===== src/rtl/vm_pkg.sv =====
// rtl/vm_pkg.sv - shared encodings for the voicemail manager
//
// Holds the command opcodes, error codes and FSM state encodings used by
// voicemail_manager and its testable sub-blocks.
package vm_pkg;

    typedef enum logic [2:0] {
        VM_NOP         = 3'd0,
        VM_RECORD_NEXT = 3'd1,
        VM_PLAY        = 3'd2,
        VM_DELETE      = 3'd3,
        VM_DELETE_ALL  = 3'd4,
        VM_STOP        = 3'd5
    } vm_op_e;

    typedef enum logic [2:0] {
        VM_ERR_NONE       = 3'd0,
        VM_ERR_NO_CARD    = 3'd1,
        VM_ERR_FULL       = 3'd2,
        VM_ERR_EMPTY_SLOT = 3'd3,
        VM_ERR_OVERRUN    = 3'd4,
        VM_ERR_DISABLED   = 3'd5
    } vm_err_e;

    typedef enum logic [2:0] {
        ST_IDLE     = 3'd0,
        ST_REC      = 3'd1,
        ST_REC_WR   = 3'd2,
        ST_PLAY_RD  = 3'd3,
        ST_PLAY_OUT = 3'd4,
        ST_CLEAR    = 3'd5
    } vm_state_e;

endpackage


===== src/rtl/vm_slot_alloc.sv =====
// rtl/vm_slot_alloc.sv - lowest-free-slot encoder and used-slot popcount
//
// Ports:
//   used      in  per-slot occupancy bitmap
//   free_slot out lowest index with used==0 (0 when all used)
//   all_used  out every slot occupied
//   count     out number of occupied slots
module vm_slot_alloc #(
    parameter int NUM_SLOTS = 8,
    parameter int SLOT_W    = 3
) (
    input  logic [NUM_SLOTS-1:0] used,
    output logic [SLOT_W-1:0]    free_slot,
    output logic                 all_used,
    output logic [SLOT_W:0]      count
);

    always_comb begin
        free_slot = '0;
        all_used  = 1'b1;
        count     = '0;
        // Walk downwards so the last hit (lowest index) wins.
        for (int i = NUM_SLOTS - 1; i >= 0; i--) begin
            if (!used[i]) begin
                free_slot = SLOT_W'(i);
                all_used  = 1'b0;
            end
            count = count + (SLOT_W + 1)'(used[i]);
        end
    end

endmodule


===== src/rtl/voicemail_manager.sv =====
// rtl/voicemail_manager.sv - multi-slot voicemail record/playback controller
//
// Sits between the UI FSM and the CF-card word memory port.
// Ports:
//   clk, reset_n                  clock, async active-low reset
//   enable, cf_present            feature enable, card detect
//   cmd_valid/cmd_ready/cmd_op/cmd_slot   command handshake (ready in IDLE only)
//   smp_in_valid/smp_in           record samples (no backpressure)
//   smp_out_valid/smp_out_ready/smp_out   playback samples
//   mem_req/mem_we/mem_addr/mem_wdata/mem_ack/mem_rdata  word memory port
//   busy, active_slot, slot_used, slot_new, msg_count     status
//   err_valid/err_code            one-cycle error pulse
module voicemail_manager
    import vm_pkg::*;
#(
    parameter int NUM_SLOTS = 8,
    parameter int SLOT_W    = 3,
    parameter int LEN_W     = 12,
    parameter int DATA_W    = 16
) (
    input  logic                    clk,
    input  logic                    reset_n,
    input  logic                    enable,
    input  logic                    cf_present,
    input  logic                    cmd_valid,
    output logic                    cmd_ready,
    input  logic [2:0]              cmd_op,
    input  logic [SLOT_W-1:0]       cmd_slot,
    input  logic                    smp_in_valid,
    input  logic [DATA_W-1:0]       smp_in,
    output logic                    smp_out_valid,
    input  logic                    smp_out_ready,
    output logic [DATA_W-1:0]       smp_out,
    output logic                    mem_req,
    output logic                    mem_we,
    output logic [SLOT_W+LEN_W-1:0] mem_addr,
    output logic [DATA_W-1:0]       mem_wdata,
    input  logic                    mem_ack,
    input  logic [DATA_W-1:0]       mem_rdata,
    output logic                    busy,
    output logic [SLOT_W-1:0]       active_slot,
    output logic [NUM_SLOTS-1:0]    slot_used,
    output logic [NUM_SLOTS-1:0]    slot_new,
    output logic [SLOT_W:0]         msg_count,
    output logic                    err_valid,
    output logic [2:0]              err_code
);

    localparam logic [LEN_W:0] SLOT_WORDS = {1'b1, {LEN_W{1'b0}}};

    vm_state_e             state_q, state_d;
    logic [SLOT_W-1:0]     slot_q, slot_d;
    logic [LEN_W:0]        idx_q, idx_d;
    logic [SLOT_W-1:0]     clr_q, clr_d;
    logic [DATA_W-1:0]     wdata_q, wdata_d;
    logic [DATA_W-1:0]     smp_out_q, smp_out_d;
    logic                  smp_out_valid_q, smp_out_valid_d;
    logic                  mem_req_q, mem_req_d;
    logic                  mem_we_q, mem_we_d;
    logic                  stop_q, stop_d;
    logic [NUM_SLOTS-1:0]  used_q, used_d;
    logic [NUM_SLOTS-1:0]  new_q, new_d;
    logic [LEN_W:0]        len_q [NUM_SLOTS];
    logic [LEN_W:0]        len_d [NUM_SLOTS];
    logic [SLOT_W:0]       msg_count_q, msg_count_d;
    logic                  err_valid_q, err_valid_d;
    logic [2:0]            err_code_q, err_code_d;
    logic                  cmd_ready_q, cmd_ready_d;

    logic [SLOT_W-1:0]     free_slot;
    logic                  all_used;
    logic [SLOT_W:0]       used_count;

    logic                  accept;
    logic                  stop_req;
    logic [LEN_W:0]        idx_inc;
    logic                  commit_en;
    logic [LEN_W:0]        commit_len;

    vm_slot_alloc #(
        .NUM_SLOTS (NUM_SLOTS),
        .SLOT_W    (SLOT_W)
    ) u_slot_alloc (
        .used      (used_q),
        .free_slot (free_slot),
        .all_used  (all_used),
        .count     (used_count)
    );

    assign accept   = cmd_valid && cmd_ready_q;
    // STOP bypasses cmd_ready; losing enable is treated the same way.
    assign stop_req = (cmd_valid && (cmd_op == VM_STOP)) || !enable;
    assign idx_inc  = idx_q + (LEN_W + 1)'(1);

    always_comb begin
        state_d         = state_q;
        slot_d          = slot_q;
        idx_d           = idx_q;
        clr_d           = clr_q;
        wdata_d         = wdata_q;
        smp_out_d       = smp_out_q;
        smp_out_valid_d = smp_out_valid_q;
        mem_req_d       = mem_req_q;
        mem_we_d        = mem_we_q;
        stop_d          = stop_q;
        used_d          = used_q;
        new_d           = new_q;
        len_d           = len_q;
        msg_count_d     = used_count;
        err_valid_d     = 1'b0;
        err_code_d      = VM_ERR_NONE;
        commit_en       = 1'b0;
        commit_len      = idx_q;

        case (state_q)
            ST_IDLE: begin
                if (accept && (cmd_op inside {VM_RECORD_NEXT, VM_PLAY, VM_DELETE, VM_DELETE_ALL})) begin
                    if (!enable) begin
                        err_valid_d = 1'b1;
                        err_code_d  = VM_ERR_DISABLED;
                    end else if (!cf_present) begin
                        err_valid_d = 1'b1;
                        err_code_d  = VM_ERR_NO_CARD;
                    end else if (cmd_op == VM_RECORD_NEXT) begin
                        if (all_used) begin
                            err_valid_d = 1'b1;
                            err_code_d  = VM_ERR_FULL;
                        end else begin
                            slot_d  = free_slot;
                            idx_d   = '0;
                            stop_d  = 1'b0;
                            state_d = ST_REC;
                        end
                    end else if (cmd_op == VM_DELETE_ALL) begin
                        clr_d   = '0;
                        state_d = ST_CLEAR;
                    end else if (!used_q[cmd_slot]) begin
                        err_valid_d = 1'b1;
                        err_code_d  = VM_ERR_EMPTY_SLOT;
                    end else if (cmd_op == VM_PLAY) begin
                        slot_d    = cmd_slot;
                        idx_d     = '0;
                        stop_d    = 1'b0;
                        mem_req_d = 1'b1;
                        mem_we_d  = 1'b0;
                        state_d   = ST_PLAY_RD;
                    end else begin
                        used_d[cmd_slot] = 1'b0;
                        new_d[cmd_slot]  = 1'b0;
                        len_d[cmd_slot]  = '0;
                    end
                end
            end

            ST_REC: begin
                if (!cf_present) begin
                    commit_en   = 1'b1;
                    state_d     = ST_IDLE;
                    err_valid_d = 1'b1;
                    err_code_d  = VM_ERR_NO_CARD;
                end else if (stop_req) begin
                    commit_en = 1'b1;
                    state_d   = ST_IDLE;
                end else if (smp_in_valid) begin
                    wdata_d   = smp_in;
                    mem_req_d = 1'b1;
                    mem_we_d  = 1'b1;
                    state_d   = ST_REC_WR;
                end
            end

            ST_REC_WR: begin
                if (!cf_present) begin
                    // Abandon the write; only previously acked words count.
                    mem_req_d   = 1'b0;
                    mem_we_d    = 1'b0;
                    commit_en   = 1'b1;
                    state_d     = ST_IDLE;
                    err_valid_d = 1'b1;
                    err_code_d  = VM_ERR_NO_CARD;
                end else begin
                    if (smp_in_valid) begin
                        err_valid_d = 1'b1;
                        err_code_d  = VM_ERR_OVERRUN;
                    end
                    if (mem_ack) begin
                        mem_req_d = 1'b0;
                        mem_we_d  = 1'b0;
                        idx_d     = idx_inc;
                        if (idx_inc == SLOT_WORDS || stop_q || stop_req) begin
                            commit_en  = 1'b1;
                            commit_len = idx_inc;
                            state_d    = ST_IDLE;
                        end else begin
                            state_d = ST_REC;
                        end
                    end else if (stop_req) begin
                        stop_d = 1'b1;
                    end
                end
            end

            ST_PLAY_RD: begin
                if (!cf_present) begin
                    mem_req_d   = 1'b0;
                    state_d     = ST_IDLE;
                    err_valid_d = 1'b1;
                    err_code_d  = VM_ERR_NO_CARD;
                end else if (mem_ack) begin
                    mem_req_d = 1'b0;
                    if (stop_q || stop_req) begin
                        state_d = ST_IDLE;
                    end else begin
                        smp_out_d       = mem_rdata;
                        smp_out_valid_d = 1'b1;
                        state_d         = ST_PLAY_OUT;
                    end
                end else if (stop_req) begin
                    stop_d = 1'b1;
                end
            end

            ST_PLAY_OUT: begin
                if (!cf_present) begin
                    smp_out_valid_d = 1'b0;
                    state_d         = ST_IDLE;
                    err_valid_d     = 1'b1;
                    err_code_d      = VM_ERR_NO_CARD;
                end else if (stop_req) begin
                    smp_out_valid_d = 1'b0;
                    state_d         = ST_IDLE;
                end else if (smp_out_ready) begin
                    smp_out_valid_d = 1'b0;
                    idx_d           = idx_inc;
                    if (idx_inc == len_q[slot_q]) begin
                        new_d[slot_q] = 1'b0;
                        state_d       = ST_IDLE;
                    end else begin
                        mem_req_d = 1'b1;
                        mem_we_d  = 1'b0;
                        state_d   = ST_PLAY_RD;
                    end
                end
            end

            ST_CLEAR: begin
                if (!cf_present) begin
                    state_d     = ST_IDLE;
                    err_valid_d = 1'b1;
                    err_code_d  = VM_ERR_NO_CARD;
                end else begin
                    used_d[clr_q] = 1'b0;
                    new_d[clr_q]  = 1'b0;
                    len_d[clr_q]  = '0;
                    clr_d         = clr_q + SLOT_W'(1);
                    if (clr_q == SLOT_W'(NUM_SLOTS - 1)) begin
                        state_d = ST_IDLE;
                    end
                end
            end

            default: state_d = ST_IDLE;
        endcase

        // Zero-length recordings leave the slot free.
        if (commit_en && commit_len != '0) begin
            used_d[slot_q] = 1'b1;
            new_d[slot_q]  = 1'b1;
            len_d[slot_q]  = commit_len;
        end

        cmd_ready_d = (state_d == ST_IDLE);
    end

    always_ff @(posedge clk or negedge reset_n) begin
        if (!reset_n) begin
            state_q         <= ST_IDLE;
            slot_q          <= '0;
            idx_q           <= '0;
            clr_q           <= '0;
            wdata_q         <= '0;
            smp_out_q       <= '0;
            smp_out_valid_q <= 1'b0;
            mem_req_q       <= 1'b0;
            mem_we_q        <= 1'b0;
            stop_q          <= 1'b0;
            used_q          <= '0;
            new_q           <= '0;
            for (int i = 0; i < NUM_SLOTS; i++) begin
                len_q[i] <= '0;
            end
            msg_count_q     <= '0;
            err_valid_q     <= 1'b0;
            err_code_q      <= '0;
            cmd_ready_q     <= 1'b0;
        end else begin
            state_q         <= state_d;
            slot_q          <= slot_d;
            idx_q           <= idx_d;
            clr_q           <= clr_d;
            wdata_q         <= wdata_d;
            smp_out_q       <= smp_out_d;
            smp_out_valid_q <= smp_out_valid_d;
            mem_req_q       <= mem_req_d;
            mem_we_q        <= mem_we_d;
            stop_q          <= stop_d;
            used_q          <= used_d;
            new_q           <= new_d;
            len_q           <= len_d;
            msg_count_q     <= msg_count_d;
            err_valid_q     <= err_valid_d;
            err_code_q      <= err_code_d;
            cmd_ready_q     <= cmd_ready_d;
        end
    end

    assign cmd_ready     = cmd_ready_q;
    assign smp_out_valid = smp_out_valid_q;
    assign smp_out       = smp_out_q;
    assign mem_req       = mem_req_q;
    assign mem_we        = mem_we_q;
    assign mem_addr      = {slot_q, idx_q[LEN_W-1:0]};
    assign mem_wdata     = wdata_q;
    assign busy          = (state_q != ST_IDLE);
    assign active_slot   = slot_q;
    assign slot_used     = used_q;
    assign slot_new      = new_q;
    assign msg_count     = msg_count_q;
    assign err_valid     = err_valid_q;
    assign err_code      = err_code_q;

endmodule


===== config.mk =====
export PLATFORM = asap7
export DESIGN_NAME = voicemail_manager
export DESIGN_NICKNAME = d
export VERILOG_FILES = /design/src/rtl/vm_pkg.sv /design/src/rtl/vm_slot_alloc.sv /design/src/rtl/voicemail_manager.sv
export SDC_FILE = /design/constraint.sdc
export NUM_CORES = 1
export LEC_CHECK = 0
export ABC_CLOCK_PERIOD_IN_PS = 960
export CAP_MARGIN = 20
export CELL_PAD_IN_SITES_DETAIL_PLACEMENT = 0
export CELL_PAD_IN_SITES_GLOBAL_PLACEMENT = 2
export CORE_MARGIN = 2
export CORE_UTILIZATION = 46
export CORNER = BC
export DETAILED_ROUTE_END_ITERATION = 16
export DONT_BUFFER_PORTS = 1
export PLACE_DENSITY = 0.95
export SYNTH_ARGS = -nofsm -noshare
export SYNTH_HDL_FRONTEND = slang
export SYNTH_SLANG_ARGS = --single-unit

===== constraint.sdc =====
# times in ps, capacitances in fF
create_clock -name clk -period 960 [get_ports clk]
set_input_delay 48 -clock clk [delete_from_list [all_inputs] [get_ports clk]]
set_output_delay 48 -clock clk [all_outputs]
set_load 2 [all_outputs]

Yosys cells after proc, flatten, opt, wreduce, memory -nomap -nowiden
Cells that the tools add are included.
- flip-flop bits (word level): 187
- bits of input ports: 46
- output and inout bits: 79
- logic and storage cells: 344
- add/subtract/negate cells: 9
- $lt $le $gt $ge: 12
- eq/ne operators: 46
- multiplexer cells: 195
- bitwise gates (word level): 19
- reduce and logical (&&, ||, !) cells: 39
- operators by type and width (cell ; count):
    104-bit two-way mux ; 9
    13-bit two-way mux ; 22
    104-bit bitwise AND ; 2
    104-bit NOT ; 2
    104-bit one-hot mux with 2 select lines ; 1
    8-bit two-way mux ; 22
    3-bit two-way mux ; 46
    13-bit demux with 3-bit select ; 3
    104-bit bitwise mux ; 1
    1-bit two-way mux ; 70
    2-bit inequality test, second input constant ; 24
    8-bit bitwise AND ; 5
    13-bit binary-select mux with 3-bit select ; 1
    13-bit one-hot mux with 3 select lines ; 1
    16-bit AND reduction ; 2
    4-bit by 1-bit adder with 4-bit output ; 6
    8-bit NOT ; 3
    8-bit one-hot mux with 3 select lines ; 1
    3-bit one-hot mux with 6 select lines ; 1
    8-bit bitwise OR ; 2
    8-bit one-hot mux with 2 select lines ; 1
    3-bit equality test, second input constant ; 5
    3-bit inequality test, second input constant ; 5
    13-bit by 1-bit adder with 13-bit output, second input constant ; 1
    39 further kinds ; 84

Depth between registers and ports, before layout
Gate-level depths: netlist of run 1.
- depth after elaboration: 17
- mapped depth: 13
- gate-level depth less buffers: 9

Hierarchy
From an unflattened synthesis of run 1, not the netlist that was laid out.
- cell total of the unflattened synthesis: 1156
- area, all modules: 163.690 µm²
- modules (own cells, without submodules) (module ; times used ; cells each ; area each (µm²) ; seq. area each (µm²)):
    voicemail_manager ; 1 ; 1124 ; 160.234 ; 70.888
    vm_slot_alloc ; 1 ; 32 ; 3.455 ; 0.000

Worst setup path before layout of run 1
Ideal clock, no wire load.
- kind: flip-flop to flip-flop
- start point: register idx_q[0]
- end point: register len_q[11] (netlist name)
- library setup time: 14.8 ps
- arrival: 332.9 ps
- required time: 945.2 ps
- setup slack: 612.2 ps
- stages on the path, launching flop included: 13
- path buffers: 3
- period minus slack after synthesis: 347.8 ps
- cell sequence: DFFASRHQNx1 -> BUFx6f -> OR5x1 -> BUFx6f -> NOR3x2 -> AOI211x1 -> OR3x1 -> XNOR2x2 -> AND5x1 -> NAND2x2 -> NAND2x2 -> BUFx6f -> AO32x2
- RTL lines (item ; RTL line ; source):
    start, declared ; voicemail_manager.sv:53 ; logic [LEN_W:0] idx_q, idx_d;
    start signal, assigned ; voicemail_manager.sv:299 ; idx_q <= idx_d;
    end signal, assigned ; voicemail_manager.sv:309 ; len_q <= len_d;
    end, declared ; voicemail_manager.sv:63 ; logic [LEN_W:0] len_q [NUM_SLOTS];

==> results of run 1 <==
[state kept, by name, indices dropped and copies added, names as in the netlist, 4 cells and up]
signal,cells
len_q,104
mem_wdata,16
smp_out,16
idx_q,13
slot_new,8
slot_used,8
msg_count,4
[area by class of cell]
cell class	instances	share of cell area (%)
clock buffer	22	2.23
clock inverter	9	0.933
inverter	129	3.03
multi-input combinational	811	45.7
sequential	187	38.1
tap	140	2.20
tie	187	4.40
timing repair buffer	81	3.39
[metrics by stage]
| step | area, sq um | setup WS, ps | total power, mW | instances |
|---|---|---|---|---|
| final | 186 | 515 | 1.10 | 1566 |
| after detailed placement | 174 | 528 | 0.844 | 1457 |
| after global routing | 186 | 502 | 1.13 | 1566 |
| after global placement | 174 | 532 | 0.841 | 1457 |
| after floorplan | 177 | 612 | 0.801 | 1413 |
| after CTS | 186 | 523 | 1.10 | 1564 |
[routing by layer]
| layer | up-vias | wire length, microns | track usage [%] | part of all wire [%] |
|---|---|---|---|---|
| M1 | 4407 | - | - | - |
| M2 | 7149 | 1570 | 22.6 | 35 |
| M3 | 1044 | 2210 | 20.2 | 49 |
| M4 | 109 | 624 | 4.02 | 14 |
| M5 | 0 | 140 | 2.28 | 3.1 |
| M6 | 0 | 0 | 0 | 0 |
| M7 | - | 0 | 0 | 0 |
[cells by family (layout without fill, tap and decap cells)]
kind of cell / count (synthesis) / count (layout) / share of synthesized area, %
AND/OR/NAND/NOR: 426 / 426 / 23.7
AO/OA/AOI/OAI: 346 / 346 / 22.7
buffers and inverters: 228 / 241 / 7.96
flip-flops: 187 / 187 / 41.9
XOR/XNOR: 35 / 35 / 3.31
adder cells (fa/ha/maj): 4 / 4 / 0.482
other: 1 / 187 / 0.0258
[cells in the final DEF, fill, tap and decap left out, types with 10 or more instances in the layout]
| master | synthesis | routed |
|---|---|---|
| NAND2x1 | 52 | 52 |
| OR2x2 | 25 | 25 |
| AO21x2 | 40 | 40 |
| OR4x1 | 17 | 17 |
| AND3x1 | 83 | 83 |
| DFFASRHQNx1 | 187 | 187 |
| AND4x1 | 11 | 11 |
| TIEHIx1 | 1 | 187 |
| AND5x1 | 10 | 10 |
| BUFx10 | 0 | 16 |
| INVx1 | 129 | 129 |
| AND2x2 | 38 | 38 |
| AO32x1 | 53 | 52 |
| OR3x1 | 31 | 31 |
| XNOR2x2 | 32 | 32 |
| OA211x2 | 32 | 32 |
| AO21x1 | 93 | 93 |
| BUFx2 | 89 | 77 |
| NOR2x1 | 140 | 140 |
| OA21x2 | 31 | 31 |
| OAI21x1 | 49 | 49 |
[worst paths after layout]
path	startpoint	cells past startpoint	slack (ps)	endpoint
min in group clk	enable	3	5	err_code[0]
min	reset_n	1	3	len_q[26]
max	idx_q[0]	9	515	len_q[11]
max in group asynchronous	reset_n	1	846	msg_count[2]
max reg2reg	idx_q[0]	9	515	len_q[11]
min reg2reg	mem_req	1	40	mem_req
[power groups by stage]
stage	Clock (mW)	Combinational, mW	Sequential, mW
global placement	0	0.402	0.439
global route	0.255	0.440	0.440
floorplan	0	0.387	0.414
finish	0.244	0.423	0.435
detailed placement	0	0.405	0.439
CTS	0.245	0.420	0.434
[timing repair]
action / CTS / global route
setup buffers: 0 / 0
hold buffers: 76 / 1
endpoints found under the hold margin: 115 / 2
==> flow_summary.yaml, run 1 <==
die:
  start_util_pct: 46.9
  coreArea_sq_um: 361
  rows: 70
  io-pin-count: 125
  die_w_microns: 23.2
  die-area_sq_um: 538
  die_y_microns: 23.2
cts:
  cts.sinks: 187
  cts_root_buf: "BUFx4"
  clk_pin_slew_ps: 14
  clockBufferDepth: 2
  cts-buffers-inserted: 17
  clk_latency_ps: 66
  cts_tree: "done"
  htree_levels: 4
grt:
  grt_overflow_total: 0
  first_global_vias: 11200
  grt_pass1_wl_microns: 6750
  grt_start_max_net_pins: 117
  grt_util_all_layers_pct: 10.1
synthesis:
  yosys-top-cells-count: "DFFASRHQNx1 (187), NOR2x1 (140), INVx1 (129)"
  synth_cell_type_count: 46
  synth_top_area_share_pct: 41.9
  syn_area_sq_um: 169
  ys.flop_type: "DFFASRHQNx1"
  yosysWarnings: 1
  synthTopCellsByArea: "DFFASRHQNx1 (42%), NOR2x1 (7.2%), AO21x1 (4.8%), AND3x1 (4.3%), BUFx2 (3.8%)"
  seq_area_frac_synth_pct: 41.9
  synth_top_cell_by_area: "DFFASRHQNx1"
  ys_ff_latch: 187
  synthCells: 1227
  syn_avg_cell_area_sq_um: 0.138
  synth_most_common_cell: "DFFASRHQNx1"
  synth-async-reset-ratio_pct: 100
critical_path:
  cp_data_required_time_ps: 1010
  worstSetupPathType: "reg2reg"
  crit_top_cell: "AO32x2"
  cp.buffers_inverters: 1
  crit_family: "simple AND/OR/NAND/NOR gates"
  crit_path_max_fanout: 65
  cp.arrival_ps: 495
  startpoint_type: "flip-flop"
  crit_chain: "OR5x1 > NOR3x2 > AO211x2 > AO21x1 > AO32x2 > BUFx3 > AND2x2 > NAND2x2 > AO32x2"
  cpPeakStageDelay_ps: 64
  crit_slowest_cell: "DFFASRHQNx1"
  worst_setup_path_end_kind: "flip-flop"
run_status:
  violations: "max-slew violations"
  status: "complete, but fails checks"
finish:
  nFillCells: 1883
  nets: 1464
  multi_input_area_sq_um: 85.0
  utilization_pct: 51.5
  drive_gt1_share_pct: 24.1
  antennaDiodeCount: 0
  area_growth_syn_to_layout_pct: 9.79
  regArea_sq_um: 70.9
sta:
  max_clock_freq_mhz: 2250
  fin_crit_sh_pct: 46.3
  report.final.slew_viol_count: 78
  relSlewSlack_pct: -32.9
  hold_violations: 0
  holdWs_ps: 3.01
  setup_violations: 0
  tns_ps: 0
  worstMarginPinSlew_ps: 425
  fin_crit_ps: 445
  grt_setup_unrepaired: "false"
  skew_ps: 6.28
placed_design:
  port_buffers: 0
  dp_hpwl_microns: 3120
  gp_congestion: 0.592
detailed_routing:
  drtIter0Drc: 442
  post_drt_wl_per_cell_microns: 2.90
  drc: 0
  vias_per_cell: 8.12
  detail-route-antenna-nets: 0
  firstDrtPassIters: 4
  drt-total-wl_microns: 4540
  vias: 12700
worst_hold_path:
  hp-class: "in2async"
power_and_ir_drop:
  p_clk_share_pct: 22.1
  vdd_drop_max_uv: 1720
  intPower_mw: 0.685
  seqPwrFrac_pct: 39.5
  power_frac_comb_pct: 38.4
  switching_share_pct: 37.8
  power_density_nw_per_um2: 5930
  switchingPower_mw: 0.417
  leakage_nw: 96.0
flow_run:
  maxCapViolations: 0
(Power assumes the default switching activity.)
==> inputs of run 2 (changes only) <==
--- a/config.mk
+++ b/config.mk
@@ -5,16 +5,16 @@
 export SDC_FILE = /design/constraint.sdc
 export NUM_CORES = 1
 export LEC_CHECK = 0
-export ABC_CLOCK_PERIOD_IN_PS = 960
+export ABC_CLOCK_PERIOD_IN_PS = 370
 export CAP_MARGIN = 20
 export CELL_PAD_IN_SITES_DETAIL_PLACEMENT = 0
 export CELL_PAD_IN_SITES_GLOBAL_PLACEMENT = 2
 export CORE_MARGIN = 2
-export CORE_UTILIZATION = 46
+export CORE_UTILIZATION = 39
 export CORNER = BC
 export DETAILED_ROUTE_END_ITERATION = 16
 export DONT_BUFFER_PORTS = 1
-export PLACE_DENSITY = 0.95
+export PLACE_DENSITY = 0.91
 export SYNTH_ARGS = -nofsm -noshare
 export SYNTH_HDL_FRONTEND = slang
 export SYNTH_SLANG_ARGS = --single-unit
==> constraint.sdc (replaced) <==
# times in ps, capacitances in fF
create_clock -name clk -period 370 [get_ports clk]
set_input_delay 18.5 -clock clk [delete_from_list [all_inputs] [get_ports clk]]
set_output_delay 18.5 -clock clk [all_outputs]
set_load 2 [all_outputs]
==> run 2 against run 1 <==
Effect of this change:
- hold slack gained 1.8 ps
- clock power grew to 2.6 times the previous value
- register-to-register slack worse by 510 ps
- critical path type unchanged
- combinational power increased to 3.0 times the previous value
- largest cell class unchanged
- critical path depth is 1 higher
- total power grew to 2.7 times the previous value
- the flow now finishes without violations
- utilization decreased by 4.2 points
- clock skew up 2.1 ps
- die area up 15%
- largest power group is now combinational cells
==> flow_summary.yaml, run 2 (synthesis gave the netlist of run 1 again) <==
cts:
  cts_root_buf: "BUFx4"
  clockBufferDepth: 2
  cts_tree: "done"
  clk_latency_ps: 70
  cts-buffers-inserted: 17
  cts.sinks: 187
  htree_levels: 4
  clk_pin_slew_ps: 15
die:
  die_y_microns: 24.8
  io-pin-count: 125
  start_util_pct: 39.8
  rows: 76
  die_w_microns: 24.8
  die-area_sq_um: 617
  coreArea_sq_um: 426
detailed_routing:
  drc: 0
  post_drt_wl_per_cell_microns: 2.77
  vias: 13700
  drt-total-wl_microns: 4890
  drtIter0Drc: 383
  vias_per_cell: 7.78
  detail-route-antenna-nets: 0
  firstDrtPassIters: 4
power_and_ir_drop:
  power_density_nw_per_um2: 14800
  p_clk_share_pct: 21.2
  power_frac_comb_pct: 42.3
  fin_total_pwr_mw: 2.98
  vdd_drop_max_uv: 4410
  leakage_nw: 111
  switchingPower_mw: 1.13
  intPower_mw: 1.85
  seqPwrFrac_pct: 36.5
  switching_share_pct: 37.9
grt:
  grt_start_max_net_pins: 188
  grt.m3_usage_pct: 19.1
  first_global_vias: 12000
  grt_use_m4_pct: 3.41
  grt_pass1_wl_microns: 7200
  grt_util_all_layers_pct: 9.32
  grt_overflow_total: 0
  busiest_layer: "M2"
  use_m2_pct: 20.5
finish:
  final_cell_mix: "BUFx2 (209), DFFASRHQNx1 (187), TIEHIx1 (187), NOR2x1 (140), INVx1 (129)"
  drive_gt1_share_pct: 33.0
  area_growth_syn_to_layout_pct: 18.6
  antennaDiodeCount: 0
  largest_reg_flops: 104
  nFillCells: 1965
  nets: 1651
  regMostFlops: "len_q"
  layout_commonest_cell: "BUFx2"
  utilization_pct: 47.2
placed_design:
  dp_hpwl_microns: 3350
  dpl_worst_slack_ps: 12.9
  port_buffers: 0
  gp_congestion: 0.619
critical_path:
  worstSetupPathType: "reg2reg"
  crit_path_max_fanout: 15
  cp_data_required_time_ps: 421
  cp.arrival_ps: 412
  worst_setup_path_end_kind: "flip-flop"
  startpoint_type: "flip-flop"
sta:
  fin_ws_ps: 9.11
  fin_crit_sh_pct: 97.5
  grt_setup_unrepaired: "false"
  skew_ps: 8.37
  worstMarginPinSlew_ps: 227
  tns_ps: 0
  setup_violations: 0
  max_clock_freq_mhz: 2770
  fin_crit_ps: 361
  report.final.slew_viol_count: 0
  holdWs_ps: 4.86
  hold_violations: 0
  relSlewSlack_pct: 29.0
worst_hold_path:
  hp-class: "in2reg"
flow_run:
  maxCapViolations: 0
run_status:
  status: "completed"
run 2: changes by cell type in the layout (fill, tap and decap cells not counted), moves of 2 or more:
| cell | change |
|---|---|
| INVx3 | +2 |
| BUFx8 | -2 |
| INVx4 | -2 |
| BUFx6f | +10 |
| INVx5 | +5 |
| BUFx3 | +44 |
| BUFx2 | +132 |
run 2: layout make-up:
cell class / instances / area, sq um / share of cell area (%)
inverters: 129 / 5.64 / 2.81
well taps: 152 / 4.43 / 2.21
multi-input cells: 811 / 85.0 / 42.3
clock inverters: 11 / 1.22 / 0.610
clock buffers: 21 / 4.02 / 2.00
tie cells: 187 / 8.18 / 4.07
flip-flops and latches: 187 / 70.9 / 35.3
repair buffers: 268 / 21.5 / 10.7
run 2: what timing repair did:
action | CTS | global route
setup endpoints to repair | 0 | 38
hold buffers | 206 | 3
setup buffers | 0 | 3
endpoints found under the hold margin | 249 | 8
run 2: final timing paths:
kind / startpoint / endpoint / slack, ps / cells after the start
min: smp_in[0] / mem_wdata[0] / 5 / 7
min in group asynchronous: reset_n / len_q[54] / 5 / 6
min reg2reg: mem_we / mem_we / 43 / 1
max reg2reg: idx_q[0] / len_q[84] / 9 / 10
max in group asynchronous: reset_n / len_q[52] / 235 / 9
max: idx_q[0] / len_q[84] / 9 / 10
run 2: critical path: stages, from the launching register on:
cell and delay (ps):
DFFASRHQNx1 43, OR5x1 46, BUFx3 25, OR4x1 32
XNOR2x2 27, OR3x1 17, OA21x2 18, AND5x2 30
NAND2x2 23, NAND3x2 41, AO32x1 28
run 2: routing by layer:
metal	vias up	wire [microns]
M7	-	0
M6	0	1
M5	4	147
M4	107	616
M3	1111	2440
M2	7740	1680
M1	4782	-
run 2: power groups by stage:
stage / sequential, mW / combinational (mW) / clock (mW)
floorplan: 1.07 / 1.00 / 0
global placement: 1.10 / 1.17 / 0
detailed placement: 1.10 / 1.17 / 0
CTS: 1.09 / 1.25 / 0.632
global route: 1.10 / 1.31 / 0.655
finish: 1.09 / 1.26 / 0.631
run 2: stage by stage:
step | cell area (sq um) | cells
finish | 201 | 1766
floorplan | 177 | 1413
CTS | 200 | 1758
detailed placement | 179 | 1520
global placement | 179 | 1520
global route | 201 | 1766
==> inputs of run 3 (changes only) <==
--- a/config.mk
+++ b/config.mk
@@ -5,7 +5,7 @@
 export SDC_FILE = /design/constraint.sdc
 export NUM_CORES = 1
 export LEC_CHECK = 0
-export ABC_CLOCK_PERIOD_IN_PS = 370
+export ABC_CLOCK_PERIOD_IN_PS = 290
 export CAP_MARGIN = 20
 export CELL_PAD_IN_SITES_DETAIL_PLACEMENT = 0
 export CELL_PAD_IN_SITES_GLOBAL_PLACEMENT = 2
@@ -14,7 +14,8 @@
 export CORNER = BC
 export DETAILED_ROUTE_END_ITERATION = 16
 export DONT_BUFFER_PORTS = 1
-export PLACE_DENSITY = 0.91
+export PLACE_DENSITY_LB_ADDON = 0.08
+export REMOVE_ABC_BUFFERS = 1
 export SYNTH_ARGS = -nofsm -noshare
 export SYNTH_HDL_FRONTEND = slang
 export SYNTH_SLANG_ARGS = --single-unit
==> constraint.sdc (replaced) <==
# times in ps, capacitances in fF
create_clock -name clk -period 290 [get_ports clk]
set_input_delay 14.5 -clock clk [delete_from_list [all_inputs] [get_ports clk]]
set_output_delay 14.5 -clock clk [all_outputs]
set_load 2 [all_outputs]
==> run 3 against run 2 <==
Effect of this change:
- routed wire length grew 8.4%
- combinational power grew 50%
- hold slack is essentially flat
- count of clock-buffer cells in the layout shrank 3
- largest power group unchanged
- via count grew 3.4%
- non-clock buffer count grew 161
- final area grew 9.9%
- clock power grew 31%
- the run now ends with negative setup slack unresolved
==> flow_summary.yaml, run 3 (synthesis gave the netlist of run 1 again) <==
critical_path:
  reg2reg_slack_ps: -36
  timing.rr.start: "idx_q[0]"
  reg2reg_depth: 12
  worstSetupPathType: "reg2reg"
  cp.arrival_ps: 379
  cp_data_required_time_ps: 343
  crit_path_max_fanout: 11
  timing.rr.end: "len_q[55]"
  startpoint_type: "flip-flop"
  worst_setup_path_end_kind: "flip-flop"
finish:
  drive_gt1_share_pct: 40.1
  nets: 1816
  area_growth_syn_to_layout_pct: 30.4
  largest_reg_flops: 104
  regMostFlops: "len_q"
  nFillCells: 2271
  final_cell_mix: "BUFx2 (224), DFFASRHQNx1 (187), TIEHIx1 (187), BUFx3 (149), NOR2x1 (140)"
  layout_commonest_cell: "BUFx2"
  design_area_sq_um: 221
  antennaDiodeCount: 0
sta:
  relSlewSlack_pct: 41.9
  hold_violations: 0
  fin_ws_ps: -35.7
  holdWs_ps: 4.86
  worstMarginPinSlew_ps: 186
  report.final.slew_viol_count: 0
  max_clock_freq_mhz: 3070
  fin_crit_ps: 326
  skew_ps: 4.76
  grt_setup_unrepaired: "true"
  setup_violations: 125
  tns_ps: -3685
  fin_crit_sh_pct: 112
grt:
  grt_start_max_net_pins: 116
  first_global_vias: 12700
  grt_util_all_layers_pct: 10.2
  grt_overflow_total: 0
  grt_pass1_wl_microns: 7720
die:
  start_util_pct: 39.8
  io-pin-count: 125
  die_y_microns: 24.8
  coreArea_sq_um: 426
  rows: 76
  die-area_sq_um: 617
  die_w_microns: 24.8
cts:
  clk_pin_slew_ps: 15
  cts.sinks: 187
  htree_levels: 4
  cts_tree: "done"
  clockBufferDepth: 2
  cts-buffers-inserted: 17
  clk_latency_ps: 69
  cts_root_buf: "BUFx4"
detailed_routing:
  drtIter0Drc: 299
  post_drt_wl_per_cell_microns: 2.75
  detail-route-antenna-nets: 0
  vias: 14200
  vias_per_cell: 7.36
  drc: 0
  drt-total-wl_microns: 5300
  firstDrtPassIters: 4
worst_hold_path:
  hp-class: "in2reg"
  whs_endpoint: "slot_used[6]"
  hold_depth: 4
  hold_start: "cmd_slot[2]"
power_and_ir_drop:
  vdd_drop_max_uv: 5770
  fin_total_pwr_mw: 4.09
  power_density_nw_per_um2: 18500
  leakage_nw: 135
placed_design:
  dp_hpwl_microns: 3640
  dpl-instance-area_sq_um: 191
  gp_congestion: 0.580
  port_buffers: 0
flow_run:
  maxCapViolations: 0
run_status:
  violations: "negative setup slack"
  status: "complete, but fails checks"
## run 3: final cells by class
type | instances | area, sq um | area share (%)
tie | 187 | 8.18 | 3.70
inverter | 129 | 5.70 | 2.58
timing repair buffer | 429 | 38.0 | 17.2
multi-input combinational | 815 | 87.3 | 39.5
sequential | 187 | 70.9 | 32.1
clock inverter | 14 | 2.84 | 1.29
clock buffer | 18 | 3.54 | 1.60
tap | 152 | 4.43 | 2.01
## run 3: through the flow
stage	cells	setup WS (ps)	utilization, %
finish	1931	-35.7	51.9
global route	1931	-42.6	51.9
CTS	1922	-32.0	51.5
detailed placement	1644	-46.0	45.0
global placement	1644	-44.4	45.0
floorplan	1314	-233	-
## run 3: worst max-delay path, cell delays in order, from the launching register on
cell and delay [ps]:
DFFASRHQNx1 43, OR5x1 47, BUFx3 23, OR3x1 24, OR2x2 17, OA21x2 18
OA211x2 23, AND5x2 25, BUFx3 15, AO21x2 24, BUFx6f 19, OAI21x1 8
OA21x2 17
## run 3: worst max path at each step
stage	cells past startpoint	endpoint	startpoint
2_1_floorplan	9	slot_new[2]	active_slot[0]
5_1_grt	11	len_q[58]	idx_q[0]
6_report	12	len_q[55]	idx_q[0]
3_5_place_dp	9	len_q[47]	idx_q[4]
3_3_place_gp	9	len_q[51]	idx_q[0]
4_1_cts	11	len_q[14]	idx_q[1]
## run 3: power breakdown
part | internal (mW) | switching, mW | total, mW | leakage (nW)
sequential | 1.17 | 0.212 | 1.38 | 21.2
combinational | 0.984 | 0.904 | 1.89 | 109
clock | 0.386 | 0.440 | 0.825 | 4.62
## run 3: layer usage
metal | vias to the layer above | routed length [microns] | part of all wire [%] | global-route usage (%)
M1 | 5117 | - | - | -
M2 | 8113 | 2020 | 38 | 23.2
M3 | 877 | 2620 | 49 | 20.8
M4 | 102 | 486 | 9.2 | 3.03
M5 | 2 | 167 | 3.2 | 2.65
M6 | 0 | 0 | 0 | 0
M7 | - | 0 | 0 | 0
## run 3: what timing repair did
| action | in CTS | in global routing |
|---|---|---|
| endpoints found under the hold margin | 254 | 19 |
| pin swaps | 58 | 28 |
| cloned | 8 | 1 |
| endpoints found under the setup margin | 126 | 129 |
| setup buffers | 16 | 3 |
| hold buffers | 222 | 4 |
